The PDK used here is IHP SG13G2 with a modified .lib file: the timing, capacitance and power values were changed, while the .lef, .gds and wire RC files are unchanged. All results below are for the modified .lib, and differ from what the original PDK gives.

--- config.mk ---
export PLATFORM = ihp-sg13g2
export DESIGN_NAME = counter12_monitor
export DESIGN_NICKNAME = d
export VERILOG_FILES = /design/src/rtl/counter12_monitor.sv
export SDC_FILE = /design/constraint.sdc
export NUM_CORES = 1
export LEC_CHECK = 0
export ABC_AREA = 0
export BUFFER_PORTS_ARGS = -buffer_cell sg13g2_buf_4
export CELL_PAD_IN_SITES_DETAIL_PLACEMENT = 1
export CELL_PAD_IN_SITES_GLOBAL_PLACEMENT = 1
export CORE_MARGIN = 20
export CORE_UTILIZATION = 35
export CTS_BUF_LIST = sg13g2_buf_2
export CTS_CLUSTER_DIAMETER = 40
export DETAILED_ROUTE_END_ITERATION = 16
export LIB_FILES = /design/modified/sg13g2_stdcell_typ_1p20V_25C.lib
export PLACE_DENSITY = 0.72
export SYNTH_ARGS = -nofsm -noshare
export SYNTH_HDL_FRONTEND = slang
export SYNTH_SLANG_ARGS = --single-unit
--- constraint.sdc ---
create_clock -name clock -period 2 [get_ports clock]
set_input_delay 0.1 -clock clock [delete_from_list [all_inputs] [get_ports clock]]
set_output_delay 0.1 -clock clock [all_outputs]
set_load 0.005 [all_outputs]
--- src/rtl/counter12_monitor.sv ---
// counter12_monitor
// Passive checker for a mod-12 up/down counter. It taps the counter's
// controls and output, predicts each next count, and reports mismatches,
// out-of-range values, error statistics and wrap-around statistics.
// Nothing is driven back into the counter.
module counter12_monitor #(
  parameter int CNT_W = 8
) (
  input  logic             clock,
  input  logic             reset,
  input  logic             mon_en,
  input  logic             load,
  input  logic             mode,
  input  logic [3:0]       data_in,
  input  logic [3:0]       count_in,
  output logic [3:0]       exp_out,
  output logic             chk_valid,
  output logic             err_mismatch,
  output logic             err_range,
  output logic             err_sticky,
  output logic [CNT_W-1:0] err_cnt,
  output logic [CNT_W-1:0] wrap_up_cnt,
  output logic [CNT_W-1:0] wrap_dn_cnt
);

  localparam logic [3:0] CNT_MAX = 4'd11;

  typedef enum logic [1:0] {
    ST_IDLE  = 2'd0,
    ST_ARM   = 2'd1,
    ST_CHECK = 2'd2
  } state_t;

  state_t           state_q, state_d;

  logic [3:0]       exp_q, exp_d;
  // Record of how the armed prediction was formed, so a later matched
  // check can be attributed to an 11->0 or 0->11 step (never a load).
  logic             up_wrap_pend_q, up_wrap_pend_d;
  logic             dn_wrap_pend_q, dn_wrap_pend_d;

  logic             mismatch_q, mismatch_d;
  logic             range_q, range_d;
  logic             sticky_q, sticky_d;
  logic [CNT_W-1:0] err_cnt_q, err_cnt_d;
  logic [CNT_W-1:0] wrap_up_q, wrap_up_d;
  logic [CNT_W-1:0] wrap_dn_q, wrap_dn_d;

  // FSM-decoded strobes
  logic             cmp_en;     // comparison happens on this edge
  logic             watch_en;   // ARM or CHECK with monitoring enabled
  logic             pred_en;    // prediction register reloads on this edge

  // Derived comparison results
  logic [3:0]       pred;
  logic             matched;
  logic             any_err;

  // Next count of the observed counter, identical to the counter's own
  // update including how illegal values (12..15) propagate.
  function automatic logic [3:0] predict_next(
    input logic       ld,
    input logic       md,
    input logic [3:0] d,
    input logic [3:0] c
  );
    logic [3:0] r;
    if (ld) begin
      r = d;
    end else if (!md) begin
      r = (c == CNT_MAX) ? 4'd0 : c + 4'd1;
    end else begin
      r = (c == 4'd0) ? CNT_MAX : c - 4'd1;
    end
    return r;
  endfunction

  // State register; reset lands in CHECK when monitoring is enabled because
  // the counter clears on the same edge, so the prediction of 0 is valid.
  always_ff @(posedge clock) begin
    if (reset) begin
      state_q <= mon_en ? ST_CHECK : ST_IDLE;
    end else begin
      state_q <= state_d;
    end
  end

  // Next-state logic: IDLE -> ARM -> CHECK while enabled, back to IDLE otherwise.
  always_comb begin
    state_d = state_q;
    case (state_q)
      ST_IDLE:  state_d = mon_en ? ST_ARM : ST_IDLE;
      ST_ARM:   state_d = mon_en ? ST_CHECK : ST_IDLE;
      ST_CHECK: state_d = mon_en ? ST_CHECK : ST_IDLE;
      default:  state_d = ST_IDLE;
    endcase
  end

  // Output/strobe decode from the current state.
  always_comb begin
    chk_valid = 1'b0;
    cmp_en    = 1'b0;
    watch_en  = 1'b0;
    pred_en   = 1'b0;
    case (state_q)
      ST_ARM: begin
        watch_en = mon_en;
        pred_en  = 1'b1;
      end
      ST_CHECK: begin
        chk_valid = 1'b1;
        cmp_en    = mon_en;
        watch_en  = mon_en;
        pred_en   = 1'b1;
      end
      default: begin
        chk_valid = 1'b0;
      end
    endcase
  end

  // Comparison and range detection on the current observed count.
  always_comb begin
    pred       = predict_next(load, mode, data_in, count_in);
    mismatch_d = cmp_en && (count_in != exp_q);
    matched    = cmp_en && (count_in == exp_q);
    range_d    = watch_en && (count_in > CNT_MAX);
    any_err    = mismatch_d || range_d;
    sticky_d   = sticky_q || any_err;
  end

  // Prediction reload: built from the observed value, so a mismatch is
  // followed by automatic resynchronisation on the next cycle.
  always_comb begin
    exp_d          = exp_q;
    up_wrap_pend_d = up_wrap_pend_q;
    dn_wrap_pend_d = dn_wrap_pend_q;
    if (pred_en) begin
      exp_d          = pred;
      up_wrap_pend_d = !load && !mode && (count_in == CNT_MAX);
      dn_wrap_pend_d = !load &&  mode && (count_in == 4'd0);
    end
  end

  // Statistics: saturating error count, free-rolling wrap counts.
  always_comb begin
    err_cnt_d = err_cnt_q;
    wrap_up_d = wrap_up_q;
    wrap_dn_d = wrap_dn_q;
    if (any_err && (err_cnt_q != {CNT_W{1'b1}})) begin
      err_cnt_d = err_cnt_q + CNT_W'(1);
    end
    if (matched && up_wrap_pend_q) begin
      wrap_up_d = wrap_up_q + CNT_W'(1);
    end
    if (matched && dn_wrap_pend_q) begin
      wrap_dn_d = wrap_dn_q + CNT_W'(1);
    end
  end

  // Datapath registers; reset discards any in-flight prediction.
  always_ff @(posedge clock) begin
    if (reset) begin
      exp_q          <= 4'd0;
      up_wrap_pend_q <= 1'b0;
      dn_wrap_pend_q <= 1'b0;
      mismatch_q     <= 1'b0;
      range_q        <= 1'b0;
      sticky_q       <= 1'b0;
      err_cnt_q      <= '0;
      wrap_up_q      <= '0;
      wrap_dn_q      <= '0;
    end else begin
      exp_q          <= exp_d;
      up_wrap_pend_q <= up_wrap_pend_d;
      dn_wrap_pend_q <= dn_wrap_pend_d;
      mismatch_q     <= mismatch_d;
      range_q        <= range_d;
      sticky_q       <= sticky_d;
      err_cnt_q      <= err_cnt_d;
      wrap_up_q      <= wrap_up_d;
      wrap_dn_q      <= wrap_dn_d;
    end
  end

  assign exp_out      = exp_q;
  assign err_mismatch = mismatch_q;
  assign err_range    = range_q;
  assign err_sticky   = sticky_q;
  assign err_cnt      = err_cnt_q;
  assign wrap_up_cnt  = wrap_up_q;
  assign wrap_dn_cnt  = wrap_dn_q;

endmodule

--- ihp-sg13g2_excerpts/config.mk ---
# Some lines of ihp-sg13g2/config.mk
# The design's config.mk overrides what is set with ?=.
export DONT_USE_CELLS += \
sg13g2_lgcp_1 \
sg13g2_sighold \
sg13g2_slgcp_1 \
sg13g2_dfrbp_2
export CORE_MARGIN ?= 17.5
export PLACE_DENSITY ?= 0.65
export MIN_ROUTING_LAYER    ?= Metal2
export MAX_ROUTING_LAYER    ?= Metal5
--- ihp-sg13g2_excerpts/tech.lef ---
# Some lines of ihp-sg13g2/lef/sg13g2_tech.lef
LAYER Metal1
  TYPE ROUTING ;
  DIRECTION HORIZONTAL ;
  PITCH 0.42 ;
  WIDTH 0.16 ;
END Metal1
LAYER Metal2
  TYPE ROUTING ;
  DIRECTION VERTICAL ;
  PITCH 0.48 ;
  WIDTH 0.20 ;
END Metal2
LAYER Metal3
  TYPE ROUTING ;
  DIRECTION HORIZONTAL ;
  PITCH 0.42 ;
  WIDTH 0.20 ;
END Metal3
LAYER Metal4
  TYPE ROUTING ;
  DIRECTION VERTICAL ;
  PITCH 0.48 ;
  WIDTH 0.20 ;
END Metal4
LAYER Metal5
  TYPE ROUTING ;
  DIRECTION HORIZONTAL ;
  PITCH 0.42 ;
  WIDTH 0.20 ;
END Metal5
# Some lines of ihp-sg13g2/lef/sg13g2_stdcell.lef
SITE CoreSite
  CLASS CORE ;
  SIZE 0.48 BY 3.78 ;
END CoreSite
--- ihp-sg13g2_excerpts/setRC.tcl ---
# Some lines of ihp-sg13g2/setRC.tcl
# kohm/um and pF/um, for estimates until the routed wires are extracted.
set_layer_rc -layer Metal2 -resistance 2.53519E-03 -capacitance 1.69121E-04
set_layer_rc -layer Metal3 -resistance 1.54329E-03 -capacitance 1.82832E-04
set_layer_rc -layer Metal4 -resistance 6.31424E-04 -capacitance 1.66454E-04
set_layer_rc -layer Metal5 -resistance 6.84051E-04 -capacitance 8.57431E-05
set_wire_rc -signal -resistance 2.07259E-03 -capacitance 1.73072E-04
set_wire_rc -clock -resistance 2.48603E-03 -capacitance 1.44812E-04
--- ihp-sg13g2_excerpts/modified/cells.lib ---
/* modified .lib: these are not the original PDK's values */
/* Excerpt of the modified library that the flow read. It holds, for a selection of cell families,
   the type with the most total area after synthesis (run 1). It also covers part of the worst setup
   path after layout (run 1). Delay tables are given for some arcs of that path, cut to the rows and
   columns near its slews and loads. Where several tables fit an arc's edges, the slowest sets its
   delay; tables that set no delay on this path are left out. Further tables are examples, with
   their first few index points only. Everything else is left out. */
/* /design/modified/sg13g2_stdcell_typ_1p20V_25C.lib (modified) */
library (sg13g2_stdcell_typ_1p20V_25C) {
  delay_model : table_lookup;
  capacitive_load_unit (1,pf);
  leakage_power_unit : "1pW";
  time_unit : "1ns";
  voltage_unit : "1V";
  nom_voltage : 1.2;
  power_lut_template (POWER_7x7ds1) {
    variable_1 : input_transition_time;
    variable_2 : total_output_net_capacitance;
  }
  lu_table_template (TIMING_DELAY_7x7ds1) {
    variable_1 : input_net_transition;
    variable_2 : total_output_net_capacitance;
  }
  power_lut_template (passive_POWER_7x1ds1) {
    variable_1 : input_transition_time;
  }
  cell (sg13g2_a21oi_1) {
    area : 9.072;
    cell_leakage_power : 147.675;
    pin (Y) {
      direction : "output";
      function : "!((A1*A2)+B1)";
    }
    pin (A1) {
      direction : "input";
      capacitance : 0.00409893;
    }
    pin (A2) {
      direction : "input";
      capacitance : 0.00414731;
    }
    pin (B1) {
      direction : "input";
      capacitance : 0.00391447;
    }
  }
  cell (sg13g2_a22oi_1) {
    area : 10.8486;
    pin (Y) {
      direction : "output";
      function : "!((A1*A2)+(B1*B2))";
      timing () {
        related_pin : "B2";
        timing_sense : negative_unate;
        timing_type : combinational;
        when : "(A1 * !A2)";
        cell_fall (TIMING_DELAY_7x7ds1) {
          index_1 ("0.0966, 0.174, 0.3294");
          index_2 ("0.001, 0.0234");
          values ( \
            "0.097556, 0.277783", \
            "0.120911, 0.336639", \
            "0.152538, 0.428776" \
          );
        }
      }
    }
    pin (A1) {
      direction : "input";
      capacitance : 0.00422091;
    }
    pin (A2) {
      direction : "input";
      capacitance : 0.00421014;
    }
    pin (B1) {
      direction : "input";
      capacitance : 0.0041315;
    }
    pin (B2) {
      direction : "input";
      capacitance : 0.00410093;
    }
  }
  cell (sg13g2_and2_1) {
    area : 9.072;
    pin (X) {
      direction : "output";
      function : "(A*B)";
      timing () {
        related_pin : "B";
        timing_sense : positive_unate;
        timing_type : combinational;
        cell_rise (TIMING_DELAY_7x7ds1) {
          index_1 ("0.0966, 0.174");
          index_2 ("0.001, 0.0234, 0.039");
          values ( \
            "0.123156, 0.207411, 0.260223", \
            "0.148661, 0.234365, 0.287246" \
          );
        }
      }
    }
    pin (A) {
      direction : "input";
      capacitance : 0.00249171;
    }
    pin (B) {
      direction : "input";
      capacitance : 0.0024854;
    }
  }
  cell (sg13g2_and4_1) {
    area : 14.5152;
    cell_leakage_power : 191.405;
    pin (X) {
      direction : "output";
      function : "(A*B*C*D)";
    }
    pin (A) {
      direction : "input";
      capacitance : 0.00232237;
    }
    pin (B) {
      direction : "input";
      capacitance : 0.00244587;
    }
    pin (C) {
      direction : "input";
      capacitance : 0.00244137;
    }
    pin (D) {
      direction : "input";
      capacitance : 0.00244917;
    }
  }
  cell (sg13g2_buf_1) {
    area : 7.2576;
    cell_leakage_power : 104.801;
    pin (X) {
      direction : "output";
      function : "A";
      timing () {
        related_pin : "A";
        timing_sense : positive_unate;
        timing_type : combinational;
        cell_rise (TIMING_DELAY_7x7ds1) {
          index_1 ("0.0186, 0.0966");
          index_2 ("0.001, 0.0234, 0.039");
          values ( \
            "0.0521859, 0.121081, 0.166836", \
            "0.087123, 0.156689, 0.202519" \
          );
        }
      }
    }
    pin (A) {
      direction : "input";
      capacitance : 0.00285187;
    }
  }
  cell (sg13g2_dfrbpq_1) {
    area : 48.9888;
    cell_leakage_power : 587.093;
    pin (Q) {
      direction : "output";
      function : "IQ";
      timing () {
        related_pin : "CLK";
        timing_sense : non_unate;
        timing_type : rising_edge;
        cell_fall (TIMING_DELAY_7x7ds1) {
          index_1 ("0.0186, 0.0966, 0.174");
          index_2 ("0.001, 0.0234, 0.039");
          values ( \
            "0.245313, 0.332498, 0.387532", \
            "0.305111, 0.392496, 0.447749", \
            "0.345311, 0.43265, 0.487842" \
          );
        }
      }
    }
    pin (CLK) {
      direction : "input";
      capacitance : 0.00409913;
      internal_power () {
        rise_power (passive_POWER_7x1ds1) {
          index_1 ("0.0186, 0.0966, 0.174");
          values ( \
            "0.0182272, 0.0175898, 0.0176334" \
          );
        }
      }
    }
    pin (D) {
      direction : "input";
      capacitance : 0.00210104;
    }
    pin (RESET_B) {
      direction : "input";
      capacitance : 0.00752826;
    }
    ff (IQ,IQN) {
      clear : "RESET_B'";
      clocked_on : "CLK";
      next_state : "D";
    }
  }
  cell (sg13g2_inv_1) {
    area : 5.4432;
    cell_leakage_power : 54.8128;
    pin (Y) {
      direction : "output";
      function : "!(A)";
      timing () {
        related_pin : "A";
        timing_sense : negative_unate;
        timing_type : combinational;
        cell_rise (TIMING_DELAY_7x7ds1) {
          index_1 ("0.0186, 0.0966");
          index_2 ("0.001, 0.0234");
          values ( \
            "0.0261172, 0.107819", \
            "0.0505884, 0.161771" \
          );
        }
      }
    }
    pin (A) {
      direction : "input";
      capacitance : 0.0029248;
    }
  }
  cell (sg13g2_mux2_1) {
    area : 18.144;
    cell_leakage_power : 330.094;
    pin (X) {
      direction : "output";
      function : "(!S*A0)+(S*A1)";
      timing () {
        related_pin : "S";
        timing_sense : negative_unate;
        timing_type : combinational;
        when : "(A0 * !A1)";
        cell_fall (TIMING_DELAY_7x7ds1) {
          index_1 ("0.0966, 0.174, 0.3294, 0.6408");
          index_2 ("0.001, 0.0234");
          values ( \
            "0.287227, 0.397455", \
            "0.322754, 0.432786", \
            "0.373716, 0.483904", \
            "0.448256, 0.558485" \
          );
        }
      }
    }
    pin (A0) {
      direction : "input";
      capacitance : 0.00375374;
    }
    pin (A1) {
      direction : "input";
      capacitance : 0.00389422;
    }
    pin (S) {
      direction : "input";
      capacitance : 0.00681792;
    }
  }
  cell (sg13g2_nand3_1) {
    area : 9.072;
    cell_leakage_power : 81.9537;
    pin (Y) {
      direction : "output";
      function : "!(A*B*C)";
      timing () {
        related_pin : "A";
        timing_sense : negative_unate;
        timing_type : combinational;
        cell_rise (TIMING_DELAY_7x7ds1) {
          index_1 ("0.0186, 0.0966");
          index_2 ("0.001, 0.0234");
          values ( \
            "0.0235691, 0.0822362", \
            "0.0453507, 0.121779" \
          );
        }
      }
    }
    pin (A) {
      direction : "input";
      capacitance : 0.00365731;
    }
    pin (B) {
      direction : "input";
      capacitance : 0.00382205;
    }
    pin (C) {
      direction : "input";
      capacitance : 0.00378355;
    }
  }
  cell (sg13g2_nor2_1) {
    area : 7.2576;
    cell_leakage_power : 97.0205;
    pin (Y) {
      direction : "output";
      function : "!(A+B)";
      internal_power () {
        related_pin : "B";
        rise_power (POWER_7x7ds1) {
          index_1 ("0.0186, 0.0966, 0.174");
          index_2 ("0.001, 0.0234, 0.039");
          values ( \
            "0.0027482, 0.00326222, 0.00326531", \
            "0.00264557, 0.00295059, 0.00299429", \
            "0.00283515, 0.00292338, 0.0029468" \
          );
        }
      }
    }
    pin (A) {
      direction : "input";
      capacitance : 0.00294946;
    }
    pin (B) {
      direction : "input";
      capacitance : 0.00283149;
    }
  }
  cell (sg13g2_nor2b_1) {
    area : 9.072;
    pin (Y) {
      direction : "output";
      function : "!(A+!B_N)";
      timing () {
        related_pin : "A";
        timing_sense : negative_unate;
        timing_type : combinational;
        cell_rise (TIMING_DELAY_7x7ds1) {
          index_1 ("0.0186, 0.0966, 0.174, 0.3294");
          index_2 ("0.001, 0.0234");
          values ( \
            "0.0392074, 0.186578", \
            "0.0646621, 0.22573", \
            "0.0783841, 0.26285", \
            "0.0971002, 0.327439" \
          );
        }
      }
    }
    pin (A) {
      direction : "input";
      capacitance : 0.00283578;
    }
    pin (B_N) {
      direction : "input";
      capacitance : 0.00219795;
    }
  }
  cell (sg13g2_nor4_1) {
    area : 10.8864;
    pin (Y) {
      direction : "output";
      function : "!(A+B+C+D)";
      timing () {
        related_pin : "D";
        timing_sense : negative_unate;
        timing_type : combinational;
        cell_rise (TIMING_DELAY_7x7ds1) {
          index_1 ("0.174, 0.3294");
          index_2 ("0.001, 0.0234");
          values ( \
            "0.127358, 0.436521", \
            "0.157874, 0.500537" \
          );
        }
      }
    }
    pin (A) {
      direction : "input";
      capacitance : 0.00289715;
    }
    pin (B) {
      direction : "input";
      capacitance : 0.00291291;
    }
    pin (C) {
      direction : "input";
      capacitance : 0.00288316;
    }
    pin (D) {
      direction : "input";
      capacitance : 0.00274761;
    }
  }
  cell (sg13g2_o21ai_1) {
    area : 9.072;
    cell_leakage_power : 173.497;
    pin (Y) {
      direction : "output";
      function : "!((A1+A2)*B1)";
      timing () {
        related_pin : "A1";
        timing_sense : negative_unate;
        timing_type : combinational;
        cell_rise (TIMING_DELAY_7x7ds1) {
          index_1 ("0.0186, 0.0966");
          index_2 ("0.001, 0.0234");
          values ( \
            "0.0768677, 0.257171", \
            "0.109651, 0.294437" \
          );
        }
      }
    }
    pin (A1) {
      direction : "input";
      capacitance : 0.00360756;
    }
    pin (A2) {
      direction : "input";
      capacitance : 0.00357444;
    }
    pin (B1) {
      direction : "input";
      capacitance : 0.0034343;
    }
  }
  cell (sg13g2_or4_1) {
    area : 14.5152;
    cell_leakage_power : 130.314;
    pin (X) {
      direction : "output";
      function : "(A+B+C+D)";
      timing () {
        related_pin : "A";
        timing_sense : positive_unate;
        timing_type : combinational;
        cell_rise (TIMING_DELAY_7x7ds1) {
          index_1 ("0.0186, 0.0966");
          index_2 ("0.001, 0.0234");
          values ( \
            "0.0857885, 0.174233", \
            "0.1405, 0.22875" \
          );
        }
      }
    }
    pin (A) {
      direction : "input";
      capacitance : 0.00284664;
    }
    pin (B) {
      direction : "input";
      capacitance : 0.00274687;
    }
    pin (C) {
      direction : "input";
      capacitance : 0.00271083;
    }
    pin (D) {
      direction : "input";
      capacitance : 0.00262052;
    }
  }
  cell (sg13g2_tiehi) {
    area : 7.2576;
    cell_leakage_power : 60.3887;
    pin (L_HI) {
      direction : "output";
      function : "1";
    }
  }
  cell (sg13g2_xor2_1) {
    area : 14.5152;
    cell_leakage_power : 280.922;
    pin (X) {
      direction : "output";
      function : "(A^B)";
      timing () {
        related_pin : "A";
        timing_sense : non_unate;
        timing_type : combinational;
        cell_rise (TIMING_DELAY_7x7ds1) {
          index_1 ("0.0186, 0.0966, 0.174");
          index_2 ("0.001, 0.0234, 0.039");
          values ( \
            "0.0751695, 0.244054, 0.359722", \
            "0.111795, 0.286422, 0.402467", \
            "0.134208, 0.322086, 0.439103" \
          );
        }
      }
      internal_power () {
        related_pin : "B";
        rise_power (POWER_7x7ds1) {
          index_1 ("0.0186, 0.0966, 0.174");
          index_2 ("0.001, 0.0234");
          values ( \
            "0.0104644, 0.00984779", \
            "0.00943816, 0.00935641", \
            "0.00920895, 0.00924014" \
          );
        }
      }
    }
    pin (A) {
      direction : "input";
      capacitance : 0.00712413;
    }
    pin (B) {
      direction : "input";
      capacitance : 0.00636816;
    }
  }
}
Results with the modified .lib:
== The excerpt's cells in the synthesized netlist (run 1) ==
Cells by type
  dfrbpq_1: count 35, area of all instances 1714.6 µm²
  nor2_1: count 31, area of all instances 225.0 µm²
  xor2_1: count 11, area of all instances 159.7 µm²
  a21oi_1: count 13, area of all instances 117.9 µm²
  nand3_1: count 12, area of all instances 108.9 µm²
  and4_1: count 7, area of all instances 101.6 µm²
  mux2_1: count 5, area of all instances 90.7 µm²
  nor2b_1: count 9, area of all instances 81.6 µm²
  and2_1: count 8, area of all instances 72.6 µm²
  o21ai_1: count 8, area of all instances 72.6 µm²
  buf_1: count 9, area of all instances 65.3 µm²
  a22oi_1: count 6, area of all instances 65.1 µm²
  inv_1: count 10, area of all instances 54.4 µm²
  or4_1: count 1, area of all instances 14.5 µm²
  nor4_1: count 1, area of all instances 10.9 µm²
  tiehi: count 1, area of all instances 7.3 µm²
  other types (14): count 47, area of all instances 537.1 µm²
  total: count 214, area of all instances 3499.8 µm²

== Cell delays on the worst setup path of the routed design (run 1) ==
With extracted wires. A load is pins plus wire; the timer also models wire resistance, so a delay can differ from the table's value at that load.
Start of the path
  path kind: reg-to-reg
  launch clock arrival: 0.2933 ns
Arcs
  dfrbpq_1: arc CLK->Q, transitions rise->fall, input wire delay 0.0000 ns, input transition 0.0838 ns, fanout 4, output load 0.0219 pF, arc delay 0.3768 ns
  nor2b_1: arc A->Y, transitions fall->rise, input wire delay 0.0001 ns, input transition 0.1188 ns, fanout 3, output load 0.0148 pF, arc delay 0.1716 ns
  and2_1: arc B->X, transitions rise->rise, input wire delay 0.0002 ns, input transition 0.1637 ns, fanout 6, output load 0.0296 pF, arc delay 0.2515 ns
  a22oi_1: arc B2->Y, transitions rise->fall, input wire delay 0.0003 ns, input transition 0.1564 ns, fanout 3, output load 0.0157 pF, arc delay 0.2519 ns
  nor4_1: arc D->Y, transitions fall->rise, input wire delay 0.0003 ns, input transition 0.2151 ns, fanout 1, output load 0.0086 pF, arc delay 0.2437 ns
  mux2_1: arc S->X, transitions rise->fall, input wire delay 0.0001 ns, input transition 0.2489 ns, fanout 1, output load 0.0029 pF, arc delay 0.3567 ns
End of the path
  data arrival time: 1.9464 ns
  data required time: 2.0997 ns
  setup slack: 0.1534 ns

Results with the modified .lib:
==> metrics.csv, run 1 <==
stage,metric,value,unit
run_status,status,finished clean,
drt,Routed WL,7036,um
worst_hold_path,Worst Hold End,exp_out[1],
sta,fin crit period,1.847,ns
global_route,initial antenna violation count,0,
worst_setup_path,crit-path max FO,6,
power_and_ir_drop,Leak Pwr,316.2,nW
sta,Final Hold Viols,0,
global_route,total grt overflow,0,
sta,setup violators final,0,
synthesis,multiplexer area fraction after synthesis,2.592,%
cts,clock-pin slew on the worst setup and hold paths,0.08,ns
cells_and_area,most frequent cells in the layout,"buf_4 (44), dfrbpq_1 (35), tiehi (35)",
cells_and_area,Layout area overhead,30.17,%
synthesis,Post-Syn Area,3500,um2
worst_setup_path,R2R cell count,5,
worst_setup_path,required time worst endpoint,2.10,ns
power_and_ir_drop,power per cell area,457.4,nW/um2
worst_setup_path,crit end category,flop,
cts,Max Root-Sink Buffers,2,
place,dpl hpwl,5734,um
cells_and_area,share of layout cells above drive strength 1,18.79,%
cts,CTS tree,built,
synthesis,yosys warns,1,
cts,clock sinks,35,
place,Placed Area,4396,um2
cells_and_area,post-route cell area,4556,um2
sta,transition time of the tightest slew-check pin,0.2922,ns
synthesis,Simple-Gate Fraction of Synth Area,25.92,%
worst_setup_path,crit path cell chain,nor2b_1 -> and2_1 -> a22oi_1 -> nor4_1 -> mux2_1,
floorplanning,cell row count,25,
worst_hold_path,HP Class,primary input to flop,
cells_and_area,Post-Layout Cell Count,314,
worst_setup_path,crit start category,flop,
drt,DR WL/cell,22.41,um
floorplanning,Die ar.,19600,um2
floorplanning,Top Ports,45,
sta,Final period util,92.33,%
synthesis,"Avg Cell Area, Syn",16.36,um2
worst_setup_path,"reg-to-reg slack, setup",0.15,ns
synthesis,Post-Syn Instances,214,
floorplanning,chip width,140,um
worst_setup_path,Worst path max stage delay,0.38,ns
worst_setup_path,capturing point of the worst reg2reg path,err_cnt[3],
flow_run,Max-cap violations,0,
cells_and_area,Nets,324,
global_route,vias in the first global route,1778,
floorplanning,Tap Cells,0,
sta,max-fanout violation count,0,
synthesis,sequential area share after synthesis,48.99,%
place,Buffers on Ports,44,
cts,cts bufs inserted,9,
place,GP Congestion,0.4869,
drt,Starting DRT DRC Count,61,
floorplanning,starting density of the core,37.10,%
sta,Slew HR,88.35,%
cells_and_area,Fillers,660,
cts,worst skew pair latency,0.29,ns
cts,H-tree depth,3,
global_route,first-pass GRT wire length,11440,um
worst_hold_path,hold path cells,4,
drt,post-route ant nets,0,
power_and_ir_drop,Overall Power,2.084,mW
global_route,pin count of the biggest net entering global routing,9,
drt,Pre-antenna DRT Iters,3,
cells_and_area,antenna fix cells,0,
worst_setup_path,Worst Path Arrival,1.95,ns
synthesis,xor/xnor share of the synthesized area,8.295,%
sta,clk_skew,0.01221,ns
place,Placed Cells,297,
synthesis,Compound-Gate Fraction of Synth Area,9.222,%
worst_setup_path,"slowest stage cell, crit path",dfrbpq_1,
drt,via/cell ratio,5.162,
synthesis,Seq cells post-synth,35,
worst_setup_path,FF-to-FF Start,state_q[0],
synthesis,main combinational cell family by area after synthesis,simple AND/OR/NAND/NOR gates,
cts,CTS root buf,buf_2,
cells_and_area,utilization after layout,48.29,%
sta,TNS Setup,0,ns
worst_setup_path,crit path kind,flop to flop,
floorplanning,Die Y-Extent,140,um
worst_hold_path,Hold Startpoint,load,
power_and_ir_drop,Peak VDD IR,3.227,mV
sta,Final Max Tran Viols,0,
floorplanning,Core ar.,9435,um2
drt,via count,1621,
global_route,GRT Total Usage,5.276,%
synthesis,Netlist cell types,30,
sta,fmax,541.5,MHz
sta,RSZ-0062 raised after global routing,no,
cells_and_area,"commonest non-fill, non-tap cell in the layout",buf_4,
drt,DR DRC count,0,
power by group:
part	switching, mW	total (mW)	internal, mW
sequential	0.0115	1.59	1.58
clock	0.206	0.343	0.136
combinational	0.0830	0.151	0.0679
total	0.301	2.08	1.78
logic make-up after synthesis:
kind of cell	after synthesis
and+or+nand+nor	99
DFF	35
AOI/OAI and AO/OA	32
buffers and inverters	22
xor gates and xnor gates	20
muxes	5
other	1
state kept, by name, summed over array words and instances, names as in the netlist:
signal and flops:
err_range 1, wrap_up_cnt 8, err_cnt 8, wrap_dn_cnt 8
exp_out 4, up_wrap_pend_q 1, err_mismatch 1, err_sticky 1
dn_wrap_pend_q 1, state_q 2
cell usage after synthesis (all sizes together):
| master | instances | area, um2 |
|---|---|---|
| nor2b | 9 | 81.65 |
| nor4 | 1 | 10.89 |
| nand2b | 3 | 27.22 |
| and4 | 7 | 101.6 |
| a221oi | 2 | 29.03 |
| a21o | 3 | 38.10 |
| tiehi | 1 | 7.258 |
| nand2 | 6 | 43.55 |
| dfrbpq | 35 | 1715 |
| nor2 | 31 | 225.0 |
| or4 | 1 | 14.52 |
| a22oi | 6 | 65.09 |
| nand3 | 12 | 108.9 |
| and3 | 2 | 25.40 |
| xor2 | 11 | 159.7 |
| nor3 | 9 | 81.65 |
| or3 | 1 | 12.70 |
| a21oi | 13 | 117.9 |
| nand4 | 5 | 54.43 |
| mux2 | 5 | 90.72 |
| or2 | 1 | 9.072 |
| buf | 12 | 112.5 |
| inv | 10 | 54.43 |
| o21ai | 8 | 72.58 |
| and2 | 8 | 72.58 |
| xnor2 | 9 | 130.6 |
| nand3b | 3 | 38.10 |
timing repair:
| item | CTS | global route |
|---|---|---|
| hold buffers | 1 | 0 |
| endpoints found under the setup margin | 0 | 2 |
| setup buffers | 0 | 2 |
| gates resized for setup | 0 | 0 |
| hold endpoints to repair | 1 | 0 |
stage by stage:
step                      hold slack (ns)  setup WS [ns]
after floorplan                    0.2227         0.2923
after global placement             0.3077         0.2045
after detailed placement           0.3131         0.1581
after CTS                         0.08607         0.1312
after global routing              0.08321        0.03938
final                              0.1069         0.1534
per-layer routing:
layer	routed length (um)	GRT usage, %	share of wire [%]	vias up
Metal3	2835	7.721	40	2
Metal4	17	0	0.24	0
Metal1	-	-	-	923
Metal5	0	0	0	-
Metal2	4183	14.20	59	696
worst max-delay path, delay by kind of cell, from the launching register on:
family,cells,cell delay [ns]
multiplexers,1,0.36
AND/OR/NAND/NOR,3,0.66
flip-flops,1,0.38
AO/OA/AOI/OAI,1,0.25
how the worst max path moves through the flow:
stage | slack, ns | startpoint | to
floorplan | 0.29 | state_q[1] | err_cnt[3]
global placement | 0.20 | exp_out[2] | err_cnt[4]
detailed placement | 0.16 | exp_out[0] | err_cnt[1]
CTS | 0.13 | exp_out[2] | err_cnt[1]
global route | 0.04 | state_q[0] | err_cnt[3]
finish | 0.15 | state_q[0] | err_cnt[3]
final cells by class:
| cell class | instances | area [um2] | area share (%) |
|---|---|---|---|
| inverters | 10 | 54.43 | 1.195 |
| multi-input cells | 156 | 1611 | 35.36 |
| clock buffers | 14 | 127.0 | 2.788 |
| flip-flops and latches | 35 | 1715 | 37.63 |
| repair buffers | 64 | 794.7 | 17.44 |
| tie cells | 35 | 254.0 | 5.575 |
Power figures use the tool's default switching activity.
==> inputs of run 2 (changes only) <==
- clock period: 2 -> 1.81 ns (I/O delays scaled with it)
Results with the modified .lib:
==> metrics.csv, run 2 (synthesis gave the netlist of run 1 again) <==
stage,metric,value,unit
cts,clock sinks,35,
power_and_ir_drop,power per cell area,499.1,nW/um2
cts,CTS root buf,buf_2,
cts,cts bufs inserted,9,
global_route,pin count of the biggest net entering global routing,9,
global_route,first-pass GRT wire length,11740,um
power_and_ir_drop,Leak Pwr,305.0,nW
cells_and_area,share of layout cells above drive strength 1,20.50,%
cts,worst skew pair latency,0.30,ns
cells_and_area,Fillers,684,
floorplanning,starting density of the core,37.10,%
cells_and_area,Layout area overhead,32.56,%
sta,Slew HR,84.32,%
worst_setup_path,crit path cell chain,xnor2_1 -> and4_2 -> and4_1 -> nand3_1 -> mux2_1,
sta,fin crit period,1.701,ns
cts,H-tree depth,3,
sta,clk_skew,0.01512,ns
cells_and_area,antenna fix cells,0,
drt,post-route ant nets,0,
drt,Routed WL,7312,um
drt,DR DRC count,0,
global_route,GRT Total Usage,5.430,%
cells_and_area,most frequent cells in the layout,"buf_4 (44), tiehi (35), nor2_1 (31)",
sta,setup violators final,0,
place,dpl hpwl,5830,um
worst_setup_path,required time worst endpoint,1.91,ns
floorplanning,Core ar.,9435,um2
global_route,vias in the first global route,1855,
floorplanning,Tap Cells,0,
sta,Final Max Tran Viols,0,
drt,via/cell ratio,5.304,
floorplanning,Top Ports,45,
power_and_ir_drop,Overall Power,2.315,mW
cells_and_area,"commonest non-fill, non-tap cell in the layout",buf_4,
worst_setup_path,crit-path max FO,6,
sta,RSZ-0062 raised after global routing,no,
sta,TNS Setup,0,ns
worst_setup_path,Worst Path Arrival,1.80,ns
cts,CTS tree,built,
sta,max-fanout violation count,0,
sta,transition time of the tightest slew-check pin,0.3931,ns
drt,DR WL/cell,22.71,um
worst_setup_path,"slowest stage cell, crit path",dfrbpq_2,
run_status,status,finished clean,
drt,via count,1708,
worst_setup_path,Worst path max stage delay,0.35,ns
flow_run,Max-cap violations,0,
floorplanning,Die Y-Extent,140,um
cts,clock-pin slew on the worst setup and hold paths,0.09,ns
floorplanning,chip width,140,um
floorplanning,Die ar.,19600,um2
sta,fmax,587.8,MHz
place,Buffers on Ports,44,
worst_setup_path,crit path kind,flop to flop,
drt,Starting DRT DRC Count,76,
worst_setup_path,crit end category,flop,
worst_hold_path,HP Class,primary input to flop,
global_route,initial antenna violation count,0,
place,GP Congestion,0.4937,
sta,Final period util,94.00,%
cells_and_area,Nets,332,
cts,Max Root-Sink Buffers,2,
global_route,total grt overflow,0,
drt,Pre-antenna DRT Iters,4,
power_and_ir_drop,Peak VDD IR,4.334,mV
floorplanning,cell row count,25,
worst_setup_path,crit start category,flop,
sta,Final Hold Viols,0,
-- run 2: area by class of cell --
type / count / area, um2 / share of cell area, %
sequential: 35 / 1724 / 37.15
multi-input combinational: 156 / 1629 / 35.12
timing repair buffer: 72 / 851.0 / 18.34
tie: 35 / 254.0 / 5.475
clock buffer: 14 / 127.0 / 2.738
inverter: 10 / 54.43 / 1.173
-- run 2: path summary, 6_finish.rpt --
kind | slack (ns) | to | cells after the start | startpoint
max reg2reg | 0.11 | wrap_up_cnt[7] | 5 | exp_out[1]
min | 0.10 | exp_out[1] | 4 | load
min reg2reg | 0.53 | err_sticky | 2 | err_sticky
max | 0.11 | wrap_up_cnt[7] | 5 | exp_out[1]
-- run 2: metrics by stage --
step,std cells,hold slack [ns],instance area [um2],util [%],worst slack [ns]
finish,322,0.1013,4639,49.17,0.1087
global route,322,0.08279,4639,49.17,0.008936
CTS,320,0.08995,4600,48.75,0.01708
detailed placement,305,0.3025,4454,47.21,0.04918
global placement,305,0.2983,4454,47.21,0.1125
floorplan,248,0.2132,3747,-,0.1023
-- run 2: worst max-delay path: cells and delay by family, from the launching register on --
family        cells  cell delay, ns
xor+xnor          1            0.17
simple gates      3            0.73
flops             1            0.35
mux               1            0.26
-- run 2: layer usage --
layer,wire length (um),GRT usage [%]
Metal2,4405,14.71
Metal3,2839,7.883
Metal4,67,0
Metal5,0,0
-- run 2: power breakdown --
| group | switching [mW] | internal [mW] | total [mW] |
|---|---|---|---|
| Combinational | 0.0980 | 0.0788 | 0.177 |
| Clock | 0.230 | 0.150 | 0.381 |
| Sequential | 0.00901 | 1.75 | 1.76 |
-- run 2: repair_timing --
item,4_1_cts,5_1_grt
gates cloned,0,0
setup endpoints to repair,2,11
pin swaps,0,3
gates resized for setup,1,7
setup buffers,0,2
hold buffers,1,0
endpoints found under the hold margin,1,0
==> inputs of run 3 (changes only) <==
- clock period: 1.81 -> 2.16 ns (I/O delays scaled with it)
Results with the modified .lib:
==> metrics.csv, run 3 (synthesis gave the netlist of run 1 again) <==
stage,metric,value,unit
sta,fin crit period,1.941,ns
sta,fmax,515.3,MHz
sta,Slew HR,82.46,%
place,Buffers on Ports,44,
floorplanning,chip width,140,um
sta,max-fanout violation count,0,
floorplanning,Top Ports,45,
drt,via count,1630,
drt,Metal2 wire length,4057,um
sta,setup violators final,0,
sta,clk_skew,0.007939,ns
cells_and_area,utilization after layout,47.65,%
drt,Pre-antenna DRT Iters,4,
cells_and_area,Register Area,1715,um2
worst_setup_path,required time worst endpoint,2.26,ns
drt,DR WL Metal4,22,um
run_status,status,finished clean,
drt,Routed WL,6967,um
sta,transition time of the tightest slew-check pin,0.4399,ns
power_and_ir_drop,Leak Pwr,318.1,nW
global_route,initial antenna violation count,0,
cts,cts bufs inserted,9,
place,dpl hpwl,5677,um
worst_setup_path,crit path kind,flop to flop,
flow_run,Max-cap violations,0,
cells_and_area,antenna fix cells,0,
drt,Metal3 routed WL,2887,um
worst_hold_path,HP Class,primary input to flop,
cts,clock-pin slew on the worst setup and hold paths,0.07,ns
sta,Final Max Tran Viols,0,
power_and_ir_drop,Peak VDD IR,2.159,mV
place,GP Congestion,0.4911,
drt,DR DRC count,0,
cts,CTS tree,built,
floorplanning,Die Y-Extent,140,um
cells_and_area,share of layout cells above drive strength 1,19.22,%
worst_hold_path,hold path cells,3,
global_route,first-pass GRT wire length,11480,um
sta,RSZ-0062 raised after global routing,no,
cells_and_area,most frequent cells in the layout,"buf_4 (44), dfrbpq_1 (35), tiehi (35)",
global_route,total grt overflow,0,
sta,Final period util,89.84,%
cts,clock sinks,35,
cts,post-CTS setup buffer count,0,
cells_and_area,Fillers,665,
sta,Final Hold Viols,0,
power_and_ir_drop,power per cell area,427.7,nW/um2
floorplanning,Tap Cells,0,
drt,Starting DRT DRC Count,65,
cells_and_area,multi-input logic area,1611,um2
global_route,vias in the first global route,1801,
cts,CTS root buf,buf_2,
worst_setup_path,crit start category,flop,
worst_setup_path,Worst Path Arrival,2.04,ns
cts,H-tree depth,3,
cts,post-cts resize count,0,
sta,TNS Setup,0,ns
floorplanning,Core ar.,9435,um2
cells_and_area,"commonest non-fill, non-tap cell in the layout",buf_4,
cts,Max Root-Sink Buffers,2,
cts,cts hold-fix bufs,0,
floorplanning,Die ar.,19600,um2
power_and_ir_drop,Overall Power,1.923,mW
floorplanning,cell row count,25,
place,setup slack at placement,0.2521,ns
global_route,pin count of the biggest net entering global routing,9,
worst_setup_path,R2R cell count,4,
cells_and_area,Nets,317,
drt,DR WL/cell,22.69,um
worst_setup_path,crit end category,flop,
drt,via/cell ratio,5.309,
drt,post-route ant nets,0,
floorplanning,starting density of the core,37.10,%
cells_and_area,Layout area overhead,28.46,%
sta,final worst slack,0.2194,ns
cts,worst skew pair latency,0.28,ns
worst_setup_path,crit-path max FO,6,
global_route,GRT Total Usage,5.250,%
## run 3: layout make-up
type,instances,area share [%]
Tie cell,35,5.650
Clock buffer,14,2.825
Multi-Input combinational cell,156,35.84
Sequential cell,35,38.14
Inverter,10,1.211
Timing Repair Buffer,57,16.34
## run 3: critical path, cell delays in order (launching register included)
cell      delay [ns]
dfrbpq_1        0.42
xor2_1          0.31
a22oi_1         0.40
nor4_1          0.27
mux2_1          0.36
## run 3: worst paths after layout
check             start          to  slack (ns)
max          state_q[1]  err_cnt[3]        0.22
min              mon_en  state_q[1]        0.03
max reg2reg  state_q[1]  err_cnt[3]        0.22
min reg2reg  err_sticky  err_sticky        0.56
## run 3: power by group
group | internal [mW] | switching (mW)
combinational | 0.0587 | 0.0733
clock | 0.126 | 0.190
sequential | 1.46 | 0.0121
## run 3: metrics by stage
| step | hold WS (ns) | cells | instance area, um2 |
|---|---|---|---|
| 6_report | 0.03099 | 307 | 4496 |
| 5_1_grt | 0.01287 | 307 | 4496 |
| 4_1_cts | 0.02438 | 307 | 4496 |
| 3_5_place_dp | 0.3381 | 293 | 4369 |
| 3_3_place_gp | 0.3292 | 293 | 4369 |
| 2_1_floorplan | 0.2307 | 248 | 3747 |
## run 3: routing by layer
metal / global-route usage (%) / vias to the layer above / share of wire, %
Metal2: 13.97 / 714 / 58
Metal3: 7.811 / 8 / 41
Metal5: 0 / - / 0
Metal4: 0 / 0 / 0.32
Metal1: - / 908 / -
